File: src/rtl/thd_pkg.sv
// Shared types and encodings for the thread scheduler.
package thd_pkg;

    localparam int NUM_THD_DEF = 8;

    // Per-thread lifecycle state.
    typedef enum logic [1:0] {
        FREE  = 2'b00,
        READY = 2'b01,
        SLEEP = 2'b10
    } thd_state_e;

    // trd_ctrl encodings as produced by the decoder.
    localparam logic [1:0] TRD_NONE  = 2'b00;
    localparam logic [1:0] TRD_SLEEP = 2'b01;
    localparam logic [1:0] TRD_WAKE  = 2'b10;
    localparam logic [1:0] TRD_KILL  = 2'b11;

endpackage

File: src/rtl/thread_scheduler_rr_arbiter.sv
// Round-robin arbiter: first requester strictly after ptr, wrapping; ptr itself last.
module rr_arbiter #(
    parameter int N = 8,
    parameter int W = $clog2(N)
) (
    input  logic [N-1:0] req,
    input  logic [W-1:0] ptr,
    output logic         gnt_vld,
    output logic [W-1:0] gnt_idx
);

    logic [W-1:0] idx;

    // Scan ptr+1 .. ptr+N; N is a power of two so the W-bit add wraps for free.
    always_comb begin
        gnt_vld = 1'b0;
        gnt_idx = '0;
        idx     = '0;
        for (int i = 1; i <= N; i++) begin
            idx = ptr + W'(i);
            if (!gnt_vld && req[idx]) begin
                gnt_vld = 1'b1;
                gnt_idx = idx;
            end
        end
    end

endmodule

File: src/rtl/thread_scheduler.sv
// Per-thread state table plus round-robin issue selection among READY threads.
module thread_scheduler
    import thd_pkg::*;
#(
    parameter int NUM_THD = NUM_THD_DEF,
    parameter int TID_W   = $clog2(NUM_THD)
) (
    input  logic             clk,
    input  logic             rst_n,
    input  logic             stall,
    input  logic             cmd_vld,
    input  logic [TID_W-1:0] cmd_tid,
    input  logic [1:0]       trd_ctrl,
    input  logic             init,
    input  logic [TID_W-1:0] tgt_tid,
    input  logic [31:0]      init_pc,
    output logic             issue_vld,
    output logic [TID_W-1:0] issue_tid,
    output logic             init_ok,
    output logic [TID_W-1:0] init_tid,
    output logic             new_vld,
    output logic [TID_W-1:0] new_tid,
    output logic [31:0]      new_pc,
    output logic             cmd_err,
    output logic             all_idle
);

    thd_state_e       state_q [NUM_THD];
    thd_state_e       state_d [NUM_THD];
    logic [TID_W-1:0] ptr_q, ptr_d;
    logic             new_vld_q, new_vld_d;
    logic [TID_W-1:0] new_tid_q, new_tid_d;
    logic [31:0]      new_pc_q, new_pc_d;
    logic             cmd_err_q, cmd_err_d;

    logic [NUM_THD-1:0] ready;
    logic               any_live;
    logic               free_found;
    logic [TID_W-1:0]   free_idx;

    // Occupancy summaries of the state table.
    always_comb begin
        ready    = '0;
        any_live = 1'b0;
        for (int i = 0; i < NUM_THD; i++) begin
            ready[i] = (state_q[i] == READY);
            if (state_q[i] != FREE) any_live = 1'b1;
        end
    end

    // Lowest-indexed FREE slot: scan downward so the last hit is the lowest.
    always_comb begin
        free_found = 1'b0;
        free_idx   = '0;
        for (int i = NUM_THD - 1; i >= 0; i--) begin
            if (state_q[i] == FREE) begin
                free_found = 1'b1;
                free_idx   = TID_W'(i);
            end
        end
    end

    rr_arbiter #(.N(NUM_THD), .W(TID_W)) u_arb (
        .req     (ready),
        .ptr     (ptr_q),
        .gnt_vld (issue_vld),
        .gnt_idx (issue_tid)
    );

    assign init_ok  = cmd_vld & init & (trd_ctrl == TRD_NONE) & free_found;
    assign init_tid = free_idx;
    assign all_idle = ~any_live;
    assign new_vld  = new_vld_q;
    assign new_tid  = new_tid_q;
    assign new_pc   = new_pc_q;
    assign cmd_err  = cmd_err_q;

    // Command decode: each command touches at most its single subject thread.
    always_comb begin
        state_d   = state_q;
        ptr_d     = (issue_vld && !stall) ? issue_tid : ptr_q;
        new_vld_d = 1'b0;
        new_tid_d = new_tid_q;
        new_pc_d  = new_pc_q;
        cmd_err_d = 1'b0;
        if (cmd_vld) begin
            if (init && trd_ctrl != TRD_NONE) begin
                cmd_err_d = 1'b1;
            end else if (init) begin
                if (free_found) begin
                    state_d[free_idx] = READY;
                    new_vld_d         = 1'b1;
                    new_tid_d         = free_idx;
                    new_pc_d          = init_pc;
                end else begin
                    cmd_err_d = 1'b1;
                end
            end else begin
                case (trd_ctrl)
                    TRD_SLEEP: begin
                        if (state_q[cmd_tid] == READY) state_d[cmd_tid] = SLEEP;
                        else                           cmd_err_d        = 1'b1;
                    end
                    TRD_WAKE: begin
                        // Waking an already READY thread is a harmless no-op.
                        if (state_q[tgt_tid] == SLEEP)      state_d[tgt_tid] = READY;
                        else if (state_q[tgt_tid] != READY) cmd_err_d        = 1'b1;
                    end
                    TRD_KILL: begin
                        if (state_q[tgt_tid] == FREE) cmd_err_d        = 1'b1;
                        else                          state_d[tgt_tid] = FREE;
                    end
                    default: ;
                endcase
            end
        end
    end

    // State registers; reset wins over any concurrent command or stall.
    always_ff @(posedge clk) begin
        if (!rst_n) begin
            for (int i = 0; i < NUM_THD; i++) state_q[i] <= (i == 0) ? READY : FREE;
            ptr_q     <= TID_W'(NUM_THD - 1);
            new_vld_q <= 1'b0;
            new_tid_q <= '0;
            new_pc_q  <= '0;
            cmd_err_q <= 1'b0;
        end else begin
            for (int i = 0; i < NUM_THD; i++) state_q[i] <= state_d[i];
            ptr_q     <= ptr_d;
            new_vld_q <= new_vld_d;
            new_tid_q <= new_tid_d;
            new_pc_q  <= new_pc_d;
            cmd_err_q <= cmd_err_d;
        end
    end

endmodule

File: config.mk
export PLATFORM = ihp-sg13g2
export DESIGN_NAME = thread_scheduler
export DESIGN_NICKNAME = d
export VERILOG_FILES = /design/src/rtl/thd_pkg.sv /design/src/rtl/thread_scheduler_rr_arbiter.sv /design/src/rtl/thread_scheduler.sv
export SDC_FILE = /design/constraint.sdc
export NUM_CORES = 1
export LEC_CHECK = 0
export ABC_AREA = 1
export BUFFER_PORTS_ARGS = -buffer_cell sg13g2_buf_2
export CAP_MARGIN = 30
export CORE_MARGIN = 20
export CORE_UTILIZATION = 40
export CTS_CLUSTER_SIZE = 8
export DETAILED_ROUTE_END_ITERATION = 12
export PLACE_DENSITY = 0.58
export SETUP_SLACK_MARGIN = 0.02
export SYNTH_ARGS = -nofsm -noshare
export SYNTH_HDL_FRONTEND = slang
export SYNTH_HIERARCHICAL = 1
export SYNTH_SLANG_ARGS = --single-unit
File: constraint.sdc
create_clock -name clk -period 2.02 [get_ports clk]
set_input_delay 0.101 -clock clk [delete_from_list [all_inputs] [get_ports clk]]
set_output_delay 0.101 -clock clk [all_outputs]
set_load 0.01 [all_outputs]
File: ihp-sg13g2_excerpts/config.mk
# Excerpt of ihp-sg13g2/config.mk
# The design's config.mk overrides what is set with ?=.
export DONT_USE_CELLS += \
sg13g2_lgcp_1 \
sg13g2_sighold \
sg13g2_slgcp_1 \
sg13g2_dfrbp_2
export CORE_MARGIN ?= 17.5
export PLACE_DENSITY ?= 0.65
export MIN_ROUTING_LAYER    ?= Metal2
export MAX_ROUTING_LAYER    ?= Metal5
File: ihp-sg13g2_excerpts/tech.lef
# Excerpt of ihp-sg13g2/lef/sg13g2_tech.lef
LAYER Metal2
  TYPE ROUTING ;
  DIRECTION VERTICAL ;
  PITCH 0.48 ;
  WIDTH 0.20 ;
END Metal2
LAYER Metal3
  TYPE ROUTING ;
  DIRECTION HORIZONTAL ;
  PITCH 0.42 ;
  WIDTH 0.20 ;
END Metal3
LAYER Metal4
  TYPE ROUTING ;
  DIRECTION VERTICAL ;
  PITCH 0.48 ;
  WIDTH 0.20 ;
END Metal4
LAYER Metal5
  TYPE ROUTING ;
  DIRECTION HORIZONTAL ;
  PITCH 0.42 ;
  WIDTH 0.20 ;
END Metal5
# Excerpt of ihp-sg13g2/lef/sg13g2_stdcell.lef
SITE CoreSite
  CLASS CORE ;
  SIZE 0.48 BY 3.78 ;
END CoreSite
File: ihp-sg13g2_excerpts/setRC.tcl
# Excerpt of ihp-sg13g2/setRC.tcl
# kohm/um and pF/um, for estimates until the routed wires are extracted.
set_layer_rc -layer Metal2 -resistance 2.53519E-03 -capacitance 1.69121E-04
set_layer_rc -layer Metal3 -resistance 1.54329E-03 -capacitance 1.82832E-04
set_layer_rc -layer Metal4 -resistance 6.31424E-04 -capacitance 1.66454E-04
set_layer_rc -layer Metal5 -resistance 6.84051E-04 -capacitance 8.57431E-05
set_wire_rc -signal -resistance 2.07259E-03 -capacitance 1.73072E-04
set_wire_rc -clock -resistance 2.48603E-03 -capacitance 1.44812E-04
File: ihp-sg13g2_excerpts/cells.lib
/* Excerpt of the cell library that the flow read, with its values unchanged. Cells: for some kinds
   of gate, the type with the most instances after synthesis of the first run. It also covers part
   of the worst setup path after layout of the first run. Delay tables are given for some arcs of
   that path. Further tables are examples, with their first few index points only. Everything else
   is left out. */
/* ihp-sg13g2/lib/sg13g2_stdcell_typ_1p20V_25C.lib */
library (sg13g2_stdcell_typ_1p20V_25C) {
  delay_model : table_lookup;
  capacitive_load_unit (1,pf);
  leakage_power_unit : "1pW";
  time_unit : "1ns";
  voltage_unit : "1V";
  input_threshold_pct_fall : 50;
  input_threshold_pct_rise : 50;
  nom_temperature : 25;
  nom_voltage : 1.2;
  output_threshold_pct_fall : 50;
  output_threshold_pct_rise : 50;
  slew_lower_threshold_pct_fall : 20;
  slew_lower_threshold_pct_rise : 20;
  slew_upper_threshold_pct_fall : 80;
  slew_upper_threshold_pct_rise : 80;
  operating_conditions (sg13g2_stdcell_typ_1p20V_25C) {
    process : 1;
    temperature : 25;
    voltage : 1.2;
  }
  power_lut_template (POWER_7x7ds1) {
    variable_1 : input_transition_time;
    variable_2 : total_output_net_capacitance;
  }
  lu_table_template (TIMING_DELAY_7x7ds1) {
    variable_1 : input_net_transition;
    variable_2 : total_output_net_capacitance;
  }
  cell (sg13g2_buf_2) {
    area : 9.072;
    pin (X) {
      direction : "output";
      function : "A";
      max_capacitance : 0.6;
      timing () {
        related_pin : "A";
        timing_sense : positive_unate;
        timing_type : combinational;
        cell_rise (TIMING_DELAY_7x7ds1) {
          index_1 ("0.0186, 0.0966, 0.174, 0.3294, 0.6408, 1.263, 2.5074");
          index_2 ("0.001, 0.0468, 0.078, 0.1296, 0.216, 0.36, 0.6");
          values ( \
            "0.0560683, 0.126202, 0.169967, 0.241918, 0.362315, 0.562233, 0.895548", \
            "0.0935084, 0.164723, 0.20844, 0.280341, 0.400506, 0.601202, 0.934418", \
            "0.117733, 0.190429, 0.234213, 0.306203, 0.42641, 0.626761, 0.960431", \
            "0.152792, 0.229717, 0.272788, 0.344359, 0.46425, 0.664215, 0.997503", \
            "0.200937, 0.287749, 0.330368, 0.401223, 0.520785, 0.719891, 1.05289", \
            "0.26609, 0.368462, 0.411913, 0.48229, 0.601108, 0.800279, 1.13212", \
            "0.354724, 0.48041, 0.528316, 0.600564, 0.719995, 0.917843, 1.24889" \
          );
        }
      }
    }
    pin (A) {
      direction : "input";
      capacitance : 0.00261926;
    }
  }
  cell (sg13g2_inv_1) {
    area : 5.4432;
    cell_leakage_power : 63.0032;
    pin (Y) {
      direction : "output";
      function : "!(A)";
      max_capacitance : 0.3;
    }
    pin (A) {
      direction : "input";
      capacitance : 0.00286745;
    }
  }
  cell (sg13g2_nand2_1) {
    area : 7.2576;
    cell_leakage_power : 81.2456;
    pin (Y) {
      direction : "output";
      function : "!(A*B)";
      max_capacitance : 0.3;
      timing () {
        related_pin : "A";
        timing_sense : negative_unate;
        timing_type : combinational;
        cell_fall (TIMING_DELAY_7x7ds1) {
          index_1 ("0.0186, 0.0966, 0.174, 0.3294, 0.6408, 1.263, 2.5074");
          index_2 ("0.001, 0.0234, 0.039, 0.0648, 0.108, 0.18, 0.3");
          values ( \
            "0.0301493, 0.124142, 0.187883, 0.29313, 0.469409, 0.762919, 1.25192", \
            "0.0529312, 0.165599, 0.230177, 0.335584, 0.511926, 0.805905, 1.2946", \
            "0.0657727, 0.201198, 0.27019, 0.377409, 0.55381, 0.84744, 1.33675", \
            "0.083334, 0.257155, 0.338092, 0.455491, 0.636576, 0.930417, 1.41947", \
            "0.108238, 0.339725, 0.442995, 0.58445, 0.789091, 1.09727, 1.58804", \
            "0.142924, 0.458353, 0.594399, 0.778627, 1.03151, 1.38982, 1.91688", \
            "0.191579, 0.617376, 0.80621, 1.05328, 1.38733, 1.84044, 2.47157" \
          );
        }
      }
      internal_power () {
        related_pin : "B";
        rise_power (POWER_7x7ds1) {
          index_1 ("0.0186, 0.0966");
          index_2 ("0.001, 0.0234");
          values ( \
            "0.00191815, 0.00206323", \
            "0.00176814, 0.00192937" \
          );
        }
      }
    }
    pin (A) {
      direction : "input";
      capacitance : 0.00288593;
    }
    pin (B) {
      direction : "input";
      capacitance : 0.00297812;
    }
  }
  cell (sg13g2_nor2_1) {
    area : 7.2576;
    cell_leakage_power : 82.9235;
    pin (Y) {
      direction : "output";
      function : "!(A+B)";
      max_capacitance : 0.3;
      internal_power () {
        related_pin : "B";
        rise_power (POWER_7x7ds1) {
          index_1 ("0.0186, 0.0966, 0.174");
          index_2 ("0.001, 0.0234");
          values ( \
            "0.00214703, 0.00254861", \
            "0.00206685, 0.00230515", \
            "0.00221496, 0.00228389" \
          );
        }
      }
    }
    pin (A) {
      direction : "input";
      capacitance : 0.00304068;
    }
    pin (B) {
      direction : "input";
      capacitance : 0.00291906;
    }
  }
}
Word level (Yosys, flattened, before mapping)
Index checks and enable logic that the tools add are counted.

Bits of input ports: 45. Logic and storage cells: 201. Output and inout bits: 46. Flip-flop bits (word level): 56.

Add/subtract/negate cells: 7. Equality and inequality tests: 18. Multiplexer cells: 83. Reduce and logical (&&, ||, !) cells: 44. Magnitude comparators: 14. Bitwise logic cells: 22.

Operators with widths (count): $mux 16 (5); $mux 3 (16); $pmux 16 s3 (1); $mux 1 (40); $lt 3x4->1 const B (8); $and 8x8->8 (3); $bmux 1 s3 (8); $not 8->8 (3); $or 8x8->8 (3); $eq 2x1->1 const B (10); $logic_not 2->1 (10); $demux 2 s3 (3); $reduce_bool 2->1 (9); $and 16x16->16 (1); $not 16->16 (1); $mux 2 (7); $add 3x3->3 const B (4); $bmux 2 s3 (2); $ge 4x4->1 const B (3); $logic_and 1x1->1 (12); $lt 4x1->1 const B (3); $not 3->4 (3); $ne 3x3->1 const B (3); $logic_not 1->1 (8); other kinds (12) (22).

Depth between registers and ports, before layout
Gate-level depths: netlist of the first run.

Depth after elaboration: 26. Depth in mapped cells: 19. Gate-level depth less buffers: 19.

Modules after synthesis
Netlist of the first run, hierarchy kept.

Modules (own cells, without submodules): thread_scheduler (instances 1, seq. area each 2743.4 sq um, area each 6631.5 sq um, cells each 511); rr_arbiter (instances 1, seq. area each 0.0 sq um, area each 1086.8 sq um, cells each 129).

Least setup slack after synthesis of the first run
No wires, ideal clock.

Path type: register to register. Start: register ptr_q[1]. End: register ptr_q[0]. Cell stages (with the launch flop): 15. Clock period less this slack: 1549 ps. Data arrival time: 1421 ps. Data required time: 1892 ps. Path buffers: 1. Slack: 471 ps. Setup time: 128 ps. Cells stage by stage: dfrbpq_1 > buf_16 > nor2_1 > nor2_2 > nand2_1 > nand3_1 > nand2_2 > nor2_2 > nand3_1 > nor2b_2 > nand3_1 > nand3_1 > nor2b_1 > a21oi_1 > o21ai_1.

Elaborated cells on any way between the ends: 54. Classes of those cells: 7 x add/sub; 32 x mux; 15 x reduce/logical.

RTL lines: start: declaration (line thread_scheduler.sv:30) `logic [TID_W-1:0] ptr_q, ptr_d;`; start signal: assignment (line thread_scheduler.sv:123) `ptr_q <= TID_W'(NUM_THD - 1);`; start signal: assignment (line thread_scheduler.sv:130) `ptr_q <= ptr_d;`; $add 3x1->3 (line thread_scheduler_rr_arbiter.sv:20) `idx = ptr + W'(i);`; $bmux 1 s3 (line thread_scheduler_rr_arbiter.sv:21) `if (!gnt_vld && req[idx]) begin`; $mux 1 (not written as such) (line thread_scheduler_rr_arbiter.sv:21); $mux 1 (line thread_scheduler_rr_arbiter.sv:21); $logic_not 1->1 (line thread_scheduler_rr_arbiter.sv:21); $logic_and 1x1->1 (line thread_scheduler_rr_arbiter.sv:21); $mux 1 (line thread_scheduler_rr_arbiter.sv:21); $logic_not 1->1 (line thread_scheduler_rr_arbiter.sv:21); [10 not listed]; $mux 1 (line thread_scheduler_rr_arbiter.sv:21); $logic_not 1->1 (line thread_scheduler_rr_arbiter.sv:21); $logic_and 1x1->1 (line thread_scheduler_rr_arbiter.sv:21); $mux 1 (line thread_scheduler_rr_arbiter.sv:21); $logic_not 1->1 (line thread_scheduler_rr_arbiter.sv:21); $logic_and 1x1->1 (line thread_scheduler_rr_arbiter.sv:21); $mux 3 * (line thread_scheduler_rr_arbiter.sv:21); net issue_tid[0] (line thread_scheduler.sv:18) `output logic [TID_W-1:0] issue_tid,`.

Mark *: on every way through the listed nets, which the timed path passes. The rest lies on a longest branch. The select of a mux whose other input is x is not followed. A chain may end at the register's enable or synchronous reset.

Worst setup path in the final report of the first run
Start: register ptr_q[0]. End: output issue_tid[1].

Longest elaborated chain between the ends: 25. Elaborated cells on any way between the ends: 52. Classes of those cells: 7 x add/sub; 31 x mux; 14 x reduce/logical.

RTL lines (line): $add 3x1->3 (thread_scheduler_rr_arbiter.sv:20); $bmux 1 s3 (thread_scheduler_rr_arbiter.sv:21); $mux 1 (not written as such) (thread_scheduler_rr_arbiter.sv:21); $mux 1 (thread_scheduler_rr_arbiter.sv:21); $logic_not 1->1 (thread_scheduler_rr_arbiter.sv:21); $logic_and 1x1->1 (thread_scheduler_rr_arbiter.sv:21); $mux 1 (thread_scheduler_rr_arbiter.sv:21); $logic_not 1->1 (thread_scheduler_rr_arbiter.sv:21); [9 not listed]; $logic_and 1x1->1 (thread_scheduler_rr_arbiter.sv:21); $mux 1 (thread_scheduler_rr_arbiter.sv:21); $logic_not 1->1 (thread_scheduler_rr_arbiter.sv:21); $logic_and 1x1->1 (thread_scheduler_rr_arbiter.sv:21); $mux 1 (thread_scheduler_rr_arbiter.sv:21); $logic_not 1->1 (thread_scheduler_rr_arbiter.sv:21); $logic_and 1x1->1 (thread_scheduler_rr_arbiter.sv:21); $mux 3 * (thread_scheduler_rr_arbiter.sv:21); end: declaration (thread_scheduler.sv:18).

Every way passes the cells marked *; elsewhere a longest branch is shown, timed or not. The select of a mux whose other input is x is not followed.

Cells and area after synthesis of the first run, for the excerpt's cell types
Instances and area: nand2_1 (count 112, area 812.9 sq um); inv_1 (count 95, area 517.1 sq um); nor2_1 (count 73, area 529.8 sq um); buf_2 (count 9, area 81.6 sq um); other types (27) (count 351, area 5776.9 sq um); total (count 640, area 7718.3 sq um).

Slew, load and delay along the final worst setup path of the first run
Extracted parasitics: loads include the wires, and delays are computed at the effective capacitance, not at the whole load.

Path type: register to output. Clock arrival at the launching flip-flop: 0.1764 ns.

Arcs: dfrbpq_2 (timing arc CLK to Q, transitions rise to rise, input wire delay 0.0000 ns, slew at the input 0.0305 ns, fanout 8, load 0.0405 pF, cell delay 0.2347 ns, output arrival 0.4111 ns); buf_2 (timing arc A to X, transitions rise to rise, input wire delay 0.0007 ns, slew at the input 0.0921 ns, fanout 8, load 0.0317 pF, cell delay 0.1387 ns, output arrival 0.5505 ns); nand2_1 (timing arc B to Y, transitions rise to fall, input wire delay 0.0005 ns, slew at the input 0.0748 ns, fanout 1, load 0.0042 pF, cell delay 0.0673 ns, output arrival 0.6184 ns); nand2_1 (timing arc B to Y, transitions fall to rise, input wire delay 0.0000 ns, slew at the input 0.0407 ns, fanout 2, load 0.0084 pF, cell delay 0.0564 ns, output arrival 0.6748 ns); nand2_1 (timing arc A to Y, transitions rise to fall, input wire delay 0.0001 ns, slew at the input 0.0492 ns, fanout 2, load 0.0094 pF, cell delay 0.0772 ns, output arrival 0.7522 ns); nand3_1 (timing arc B to Y, transitions fall to rise, input wire delay 0.0001 ns, slew at the input 0.0826 ns, fanout 1, load 0.0084 pF, cell delay 0.0774 ns, output arrival 0.8297 ns); nand2_2 (timing arc A to Y, transitions rise to fall, input wire delay 0.0001 ns, slew at the input 0.0718 ns, fanout 2, load 0.0097 pF, cell delay 0.0638 ns, output arrival 0.8937 ns); nor2_2 (timing arc B to Y, transitions fall to rise, input wire delay 0.0001 ns, slew at the input 0.0483 ns, fanout 4, load 0.0169 pF, cell delay 0.0908 ns, output arrival 0.9845 ns); nand3_1 (timing arc B to Y, transitions rise to fall, input wire delay 0.0001 ns, slew at the input 0.0880 ns, fanout 4, load 0.0203 pF, cell delay 0.1992 ns, output arrival 1.1839 ns); nor2b_2 (timing arc A to Y, transitions fall to rise, input wire delay 0.0002 ns, slew at the input 0.1878 ns, fanout 3, load 0.0130 pF, cell delay 0.1095 ns, output arrival 1.2936 ns); nand2_1 (timing arc A to Y, transitions rise to fall, input wire delay 0.0001 ns, slew at the input 0.0929 ns, fanout 2, load 0.0079 pF, cell delay 0.0862 ns, output arrival 1.3799 ns); nand2_1 (timing arc A to Y, transitions fall to rise, input wire delay 0.0001 ns, slew at the input 0.0662 ns, fanout 1, load 0.0036 pF, cell delay 0.0447 ns, output arrival 1.4246 ns); nand2_1 (timing arc A to Y, transitions rise to fall, input wire delay 0.0000 ns, slew at the input 0.0357 ns, fanout 1, load 0.0046 pF, cell delay 0.0510 ns, output arrival 1.4757 ns); nand2_1 (timing arc A to Y, transitions fall to rise, input wire delay 0.0000 ns, slew at the input 0.0406 ns, fanout 1, load 0.0040 pF, cell delay 0.0380 ns, output arrival 1.5137 ns); nor2_1 (timing arc B to Y, transitions rise to fall, input wire delay 0.0000 ns, slew at the input 0.0356 ns, fanout 1, load 0.0049 pF, cell delay 0.0365 ns, output arrival 1.5502 ns); nand2_1 (timing arc A to Y, transitions fall to rise, input wire delay 0.0000 ns, slew at the input 0.0333 ns, fanout 2, load 0.0086 pF, cell delay 0.0498 ns, output arrival 1.6000 ns); buf_2 (timing arc A to X, transitions rise to rise, input wire delay 0.0000 ns, slew at the input 0.0498 ns, fanout 1, load 0.0122 pF, cell delay 0.0883 ns, output arrival 1.6884 ns).

Data arrival time: 1.6885 ns. Data required time: 1.9190 ns. Slack: 0.2305 ns.

==> results of run 1 <==
state kept, by name, summed over array words and instances, names as in the netlist:
name	cells
ptr_q	3
state_q	16
cmd_err	1
new_pc	32
new_tid	3
new_vld	1
report_power, final:
part / total [mW] / switching, mW / internal (mW)
Sequential: 1.61 / 0.0447 / 1.57
Combinational: 1.21 / 0.746 / 0.462
Clock: 0.601 / 0.272 / 0.328
synth_stat cells, drive strengths merged:
cell type,n,area [µm²]
dfrbpq,56,2740
a22oi,4,43.4
and2,1,9.07
inv,103,590
xor2,1,14.5
buf,27,385
nor2,87,682
nor2b,9,85.3
o21ai,58,526
nand2,135,1060
nor3,16,174
nor4,2,21.8
nand4,7,76.2
nand2b,9,81.6
nand3b,1,12.7
nand3,49,445
xnor2,4,58.1
a21oi,69,686
tiehi,1,7.26
a221oi,1,14.5
logic make-up (layout without fill, tap and decap cells):
kind of cell	count (synthesis)	count (layout)
and+or+nand+nor	316	316
buffers and inverters	130	239
DFF	56	56
AOI/OAI and AO/OA	132	132
xor gates and xnor gates	5	5
other	1	56
routing by layer:
| metal | share of wire | vias to the layer above | track usage |
|---|---|---|---|
| Metal2 | 0.51 | 1930 | 0.191 |
| Metal3 | 0.45 | 96 | 0.126 |
| Metal5 | 0 | - | 0 |
| Metal1 | - | 2353 | - |
| Metal4 | 0.034 | 0 | 0.00329 |
stage by stage:
stage | area, µm² | total power [mW] | instances | utilization
floorplan | 8120 | 2.49 | 695 | -
global placement | 8800 | 2.77 | 792 | 0.466
detailed placement | 8800 | 2.78 | 792 | 0.466
CTS | 9020 | 3.39 | 801 | 0.478
global route | 9070 | 3.64 | 804 | 0.481
finish | 9070 | 3.42 | 804 | 0.481
repair_timing:
action                                  4_1_cts  5_1_grt
endpoints found under the setup margin        0        3
hold buffers                                  0        0
gates resized for setup                       0       16
endpoints found under the hold margin         0        0
setup buffers                                 0        3
how the worst max path moves through the flow:
| stage | startpoint | endpoint | slack [ps] | cells past startpoint |
|---|---|---|---|---|
| global route | ptr_q[1]$_SDFFE_PN1P_ | issue_tid[1] | 10 | 15 |
| global placement | tgt_tid[0] | state_q[2]$_SDFFE_PN0P_ | 290 | 15 |
| CTS | ptr_q[0]$_SDFFE_PN1P_ | issue_tid[0] | 90 | 13 |
| finish | ptr_q[0]$_SDFFE_PN1P_ | issue_tid[1] | 230 | 16 |
| floorplan | ptr_q[1]$_SDFFE_PN1P_ | ptr_q[0]$_SDFFE_PN1P_ | 470 | 14 |
| detailed placement | ptr_q[0]$_SDFFE_PN1P_ | ptr_q[1]$_SDFFE_PN1P_ | 250 | 17 |
cell type report:
cell class	instances	area [µm²]	share of cell area
Timing Repair Buffer	127	1090	0.121
Clock buffer	9	212	0.0234
Inverter	103	597	0.0658
Multi-Input combinational cell	453	4000	0.441
Tie cell	56	406	0.0448
Sequential cell	56	2760	0.304
critical path, stage by stage, from the launching register on:
cell and delay [ps]:
dfrbpq_2 230, buf_2 140, nand2_1 70, nand2_1 60, nand2_1 80, nand3_1 80
nand2_2 60, nor2_2 90, nand3_1 200, nor2b_2 110, nand2_1 90, nand2_1 40
nand2_1 50, nand2_1 40, nor2_1 40, nand2_1 50, buf_2 90
==> impl_metrics.toml, run 1 <==
[sta]
finalCriticalPeriod_ps = 1790
fanout_violations = 0
fin_crit_sh = 0.886
fmax_mhz = 559
grt_setup_unrepaired = "false"
setup_ws_ps = 230
tightest_slew_ps = 337
whs_ps = 122
hold_viol = 0
slew_viol_final = 0
setup_tns_ps = 0
slew_headroom = 0.866
finalSetupViolations = 0
skew_ps = 6.64

[setup_path]
worstRegToRegCells = 13
r2r-start = "ptr_q[0]$_SDFFE_PN1P_"
crit_type = "register to primary output"
arrival_ps = 1690
cp_data_required_time_ps = 1920
worstSetupStartpointType = "register"
endpoint_kind = "primary output"
timing.rr.end = "ptr_q[2]$_SDFFE_PN1P_"
reg2reg_setup_slack_ps = 340
cp_max_fo = 8

[finish]
layout.nets = 851
final_cell_mix = "112 x nand2_1, 95 x buf_2, 91 x inv_1"
final_common_cell = "nand2_1"
fillers = 1218
area_growth_syn_to_layout_pct = 17.5
n_antenna_cell = 0
drive_gt1_frac = 0.224

[synth]
synth_xor_area_frac = 0.00940
ys_seq_elements = 56
yosysWarnings = 4
synth_compound_area_frac = 0.165
ys_types = 31
syn-instance-count = 640
seq_area_frac_synth = 0.355
synth_comb_area_leader = "simple AND/OR/NAND/NOR gates"
syn-cell-area_um2 = 7720
syn_area_per_cell_um2 = 12.1
synthSimpleGateAreaFrac = 0.343
synthMuxAreaShare = 0

[route]
vias = 4379
viasPerCell = 5.45
drtAntennaViolNets = 0
wl_metal2_mm = 9.31
route.metal3.wl_mm = 8.16
first_iter_violations = 203
post-route-drc-count = 0
wl_per_cell_um = 22.5
firstDrtPassIters = 4
wl_mm = 18.1
route.metal4.wl_um = 622

[clock_network]
cts_tree = "built"
cts_sinks = 56
clkTransAtPathRegs_ps = 40
root_buffer = "buf_8"
cts.path.max_buffers = 2
cts.htree.levels = 3
numCtsBuffers = 9
clk_latency_ps = 180

[placed_design]
finalWeightedCongestion = 0.578
port_buffers = 90
hpwl_mm = 14.9
pre_cts_ws_ps = 250

[min_path]
hold_path_end = "new_pc[13]$_SDFFE_PN0P_"
hp-start = "init_pc[13]"
hold_path_depth = 3
hold_class = "primary input to register"

[global_routing]
grt-ovfl-total = 0
grt_pass1_wl_mm = 28.2
track_usage = 0.0779
grt_pass1_vias = 4451
grt_max_degree = 9
antenna_found_initial = 0

[floorplanning]
io_pins = 91
die_y_um = 179
dieArea_um2 = 32000
core_region_area_um2 = 18900
die_w_um = 179
n_tap_cell = 0
start_util = 0.409
rows = 36

[flow_run]
max_cap_viol_count = 0

[power_and_ir_drop]
powerDensity_nw_per_um2 = 377
p_leak_nw = 640
ir_drop_uv = 4070

[run_status]
status = "complete, no violations"
(Power assumes the default switching activity.)
==> run 2, diff against run 1 <==
- CAP_MARGIN: 30 -> 20
- CORE_ASPECT_RATIO: default -> 1.4
- TNS_END_PERCENT: default -> 5
==> impl_metrics.toml, run 2 (synthesis gave the netlist of run 1 again) <==
[setup_path]
worstSetupStartpointType = "register"
cp_common_cell = "nand3_1"
arrival_ps = 1720
cp_cell_sequence = "inv_1, nor2_2, nand2_1, nand3_1, nand3_1, nand2_1, nor2_2, nand3_1, buf_4, nor2b_2, nand3_1, nand3_1, nor2b_1, buf_2"
cp_max_fo = 4
crit_type = "register to primary output"
critPathSlowestCell = "dfrbpq_1"
endpoint_kind = "primary output"
cpPeakStageDelay_ps = 200
cp_data_required_time_ps = 1920

[clock_network]
holdBufCountCts = 0
numCtsBuffers = 9
clkTransAtPathRegs_ps = 30
clk_latency_ps = 180
cts_tree = "built"
cts.path.max_buffers = 2
cts.htree.levels = 3
root_buffer = "buf_8"
cts_sinks = 56

[sta]
fin_crit_sh = 0.899
skew_ps = 3.71
tightest_slew_ps = 303
setup_ws_ps = 203
setup_tns_ps = 0
fmax_mhz = 550
grt_setup_unrepaired = "true"
slew_headroom = 0.879
finalCriticalPeriod_ps = 1820
fanout_violations = 0
slew_viol_final = 0
hold_viol = 0
finalSetupViolations = 0

[finish]
final_cell_mix = "112 x nand2_1, 93 x inv_1, 93 x buf_2"
area_growth_syn_to_layout_pct = 16.9
drive_gt1_frac = 0.214
layout.nets = 846
final_common_cell = "nand2_1"
largest_register_ffs = 32
n_antenna_cell = 0
fin_area_um2 = 9020

[placed_design]
dpl_cell_area_um2 = 8770
pre_cts_ws_ps = 186
hpwl_mm = 14.8
port_buffers = 90
finalWeightedCongestion = 0.575

[power_and_ir_drop]
seqPwrFrac = 0.475
power_switching_mw = 1.04
p_int_mw = 2.36
ir_drop_uv = 5410
p_clk_frac = 0.171
comb_power_share = 0.354
p_leak_nw = 620
power_mw = 3.40
powerDensity_nw_per_um2 = 377
switching_share = 0.306

[flow_run]
max_cap_viol_count = 0

[floorplanning]
core_region_area_um2 = 18600
die_y_um = 204
n_tap_cell = 0
dieArea_um2 = 32200
die_w_um = 157
rows = 42
start_util = 0.415
io_pins = 91

[route]
firstDrtPassIters = 4
wl_per_cell_um = 22.3
viasPerCell = 5.58
post-route-drc-count = 0
drtAntennaViolNets = 0
first_iter_violations = 212
wl_mm = 17.8
vias = 4457

[global_routing]
grt_pass1_wl_mm = 27.5
grt-ovfl-total = 0
grt_max_degree = 9
track_usage = 0.0750
grt_pass1_vias = 4306
antenna_found_initial = 0

[min_path]
hold_class = "primary input to register"

[run_status]
status = "complete, no violations"
==> run 2: cell count changes in the layout (fill, tap and decap cells not counted), sizes merged <==
cell / previous run / this run
buf: 136 / 131
==> run 2: final timing paths <==
path	start	to	slack [ps]	cells after the start
max	state_q[4]$_SDFFE_PN0P_	issue_tid[0]	200	14
min	init_pc[31]	new_pc[31]$_SDFFE_PN0P_	130	3
max reg2reg	state_q[4]$_SDFFE_PN0P_	ptr_q[2]$_SDFFE_PN1P_	320	14
min reg2reg	new_pc[28]$_SDFFE_PN0P_	new_pc[28]$_SDFFE_PN0P_	280	2
==> run 2: area by class of cell <==
class	count	area (µm²)
fillers	1220	9570
flip-flops and latches	56	2750
repair buffers	122	1060
multi-input cells	453	4000
clock buffers	9	212
inverters	103	593
tie cells	56	406
==> run 2: routing by layer <==
layer / wire [µm] / track usage / vias to the layer above / share of wire
Metal1: - / - / 2343 / -
Metal2: 9040 / 0.188 / 1959 / 0.51
Metal3: 7830 / 0.117 / 153 / 0.44
Metal4: 916 / 0.00223 / 2 / 0.051
Metal5: 8 / 0 / - / 0.00045
==> run 2: what timing repair did <==
item / 4_1_cts / 5_1_grt
setup buffers: 0 / 2
endpoints found under the hold margin: 0 / 0
gates resized for setup: 0 / 8
setup endpoints to repair: 0 / 7
==> run 2: critical path, delay by kind of cell (launching register included) <==
family / cells / cell delay, ps
and+or+nand+nor: 11 / 1000
buffers and inverters: 3 / 350
DFF: 1 / 200
==> run 2: metrics by stage <==
step	util	std cells	hold WS, ps
after floorplan	-	695	190
after global placement	0.472	788	275
after detailed placement	0.472	788	278
after CTS	0.483	797	115
after global routing	0.485	799	120
final	0.485	799	128
==> run 2: power groups by stage <==
| stage | logic (mW) | clock network (mW) | registers, mW |
|---|---|---|---|
| finish | 1.20 | 0.581 | 1.61 |
| global route | 1.35 | 0.641 | 1.62 |
| CTS | 1.16 | 0.607 | 1.61 |
| detailed placement | 1.16 | 0 | 1.62 |
| global placement | 1.15 | 0 | 1.63 |
| floorplan | 0.876 | 0 | 1.61 |
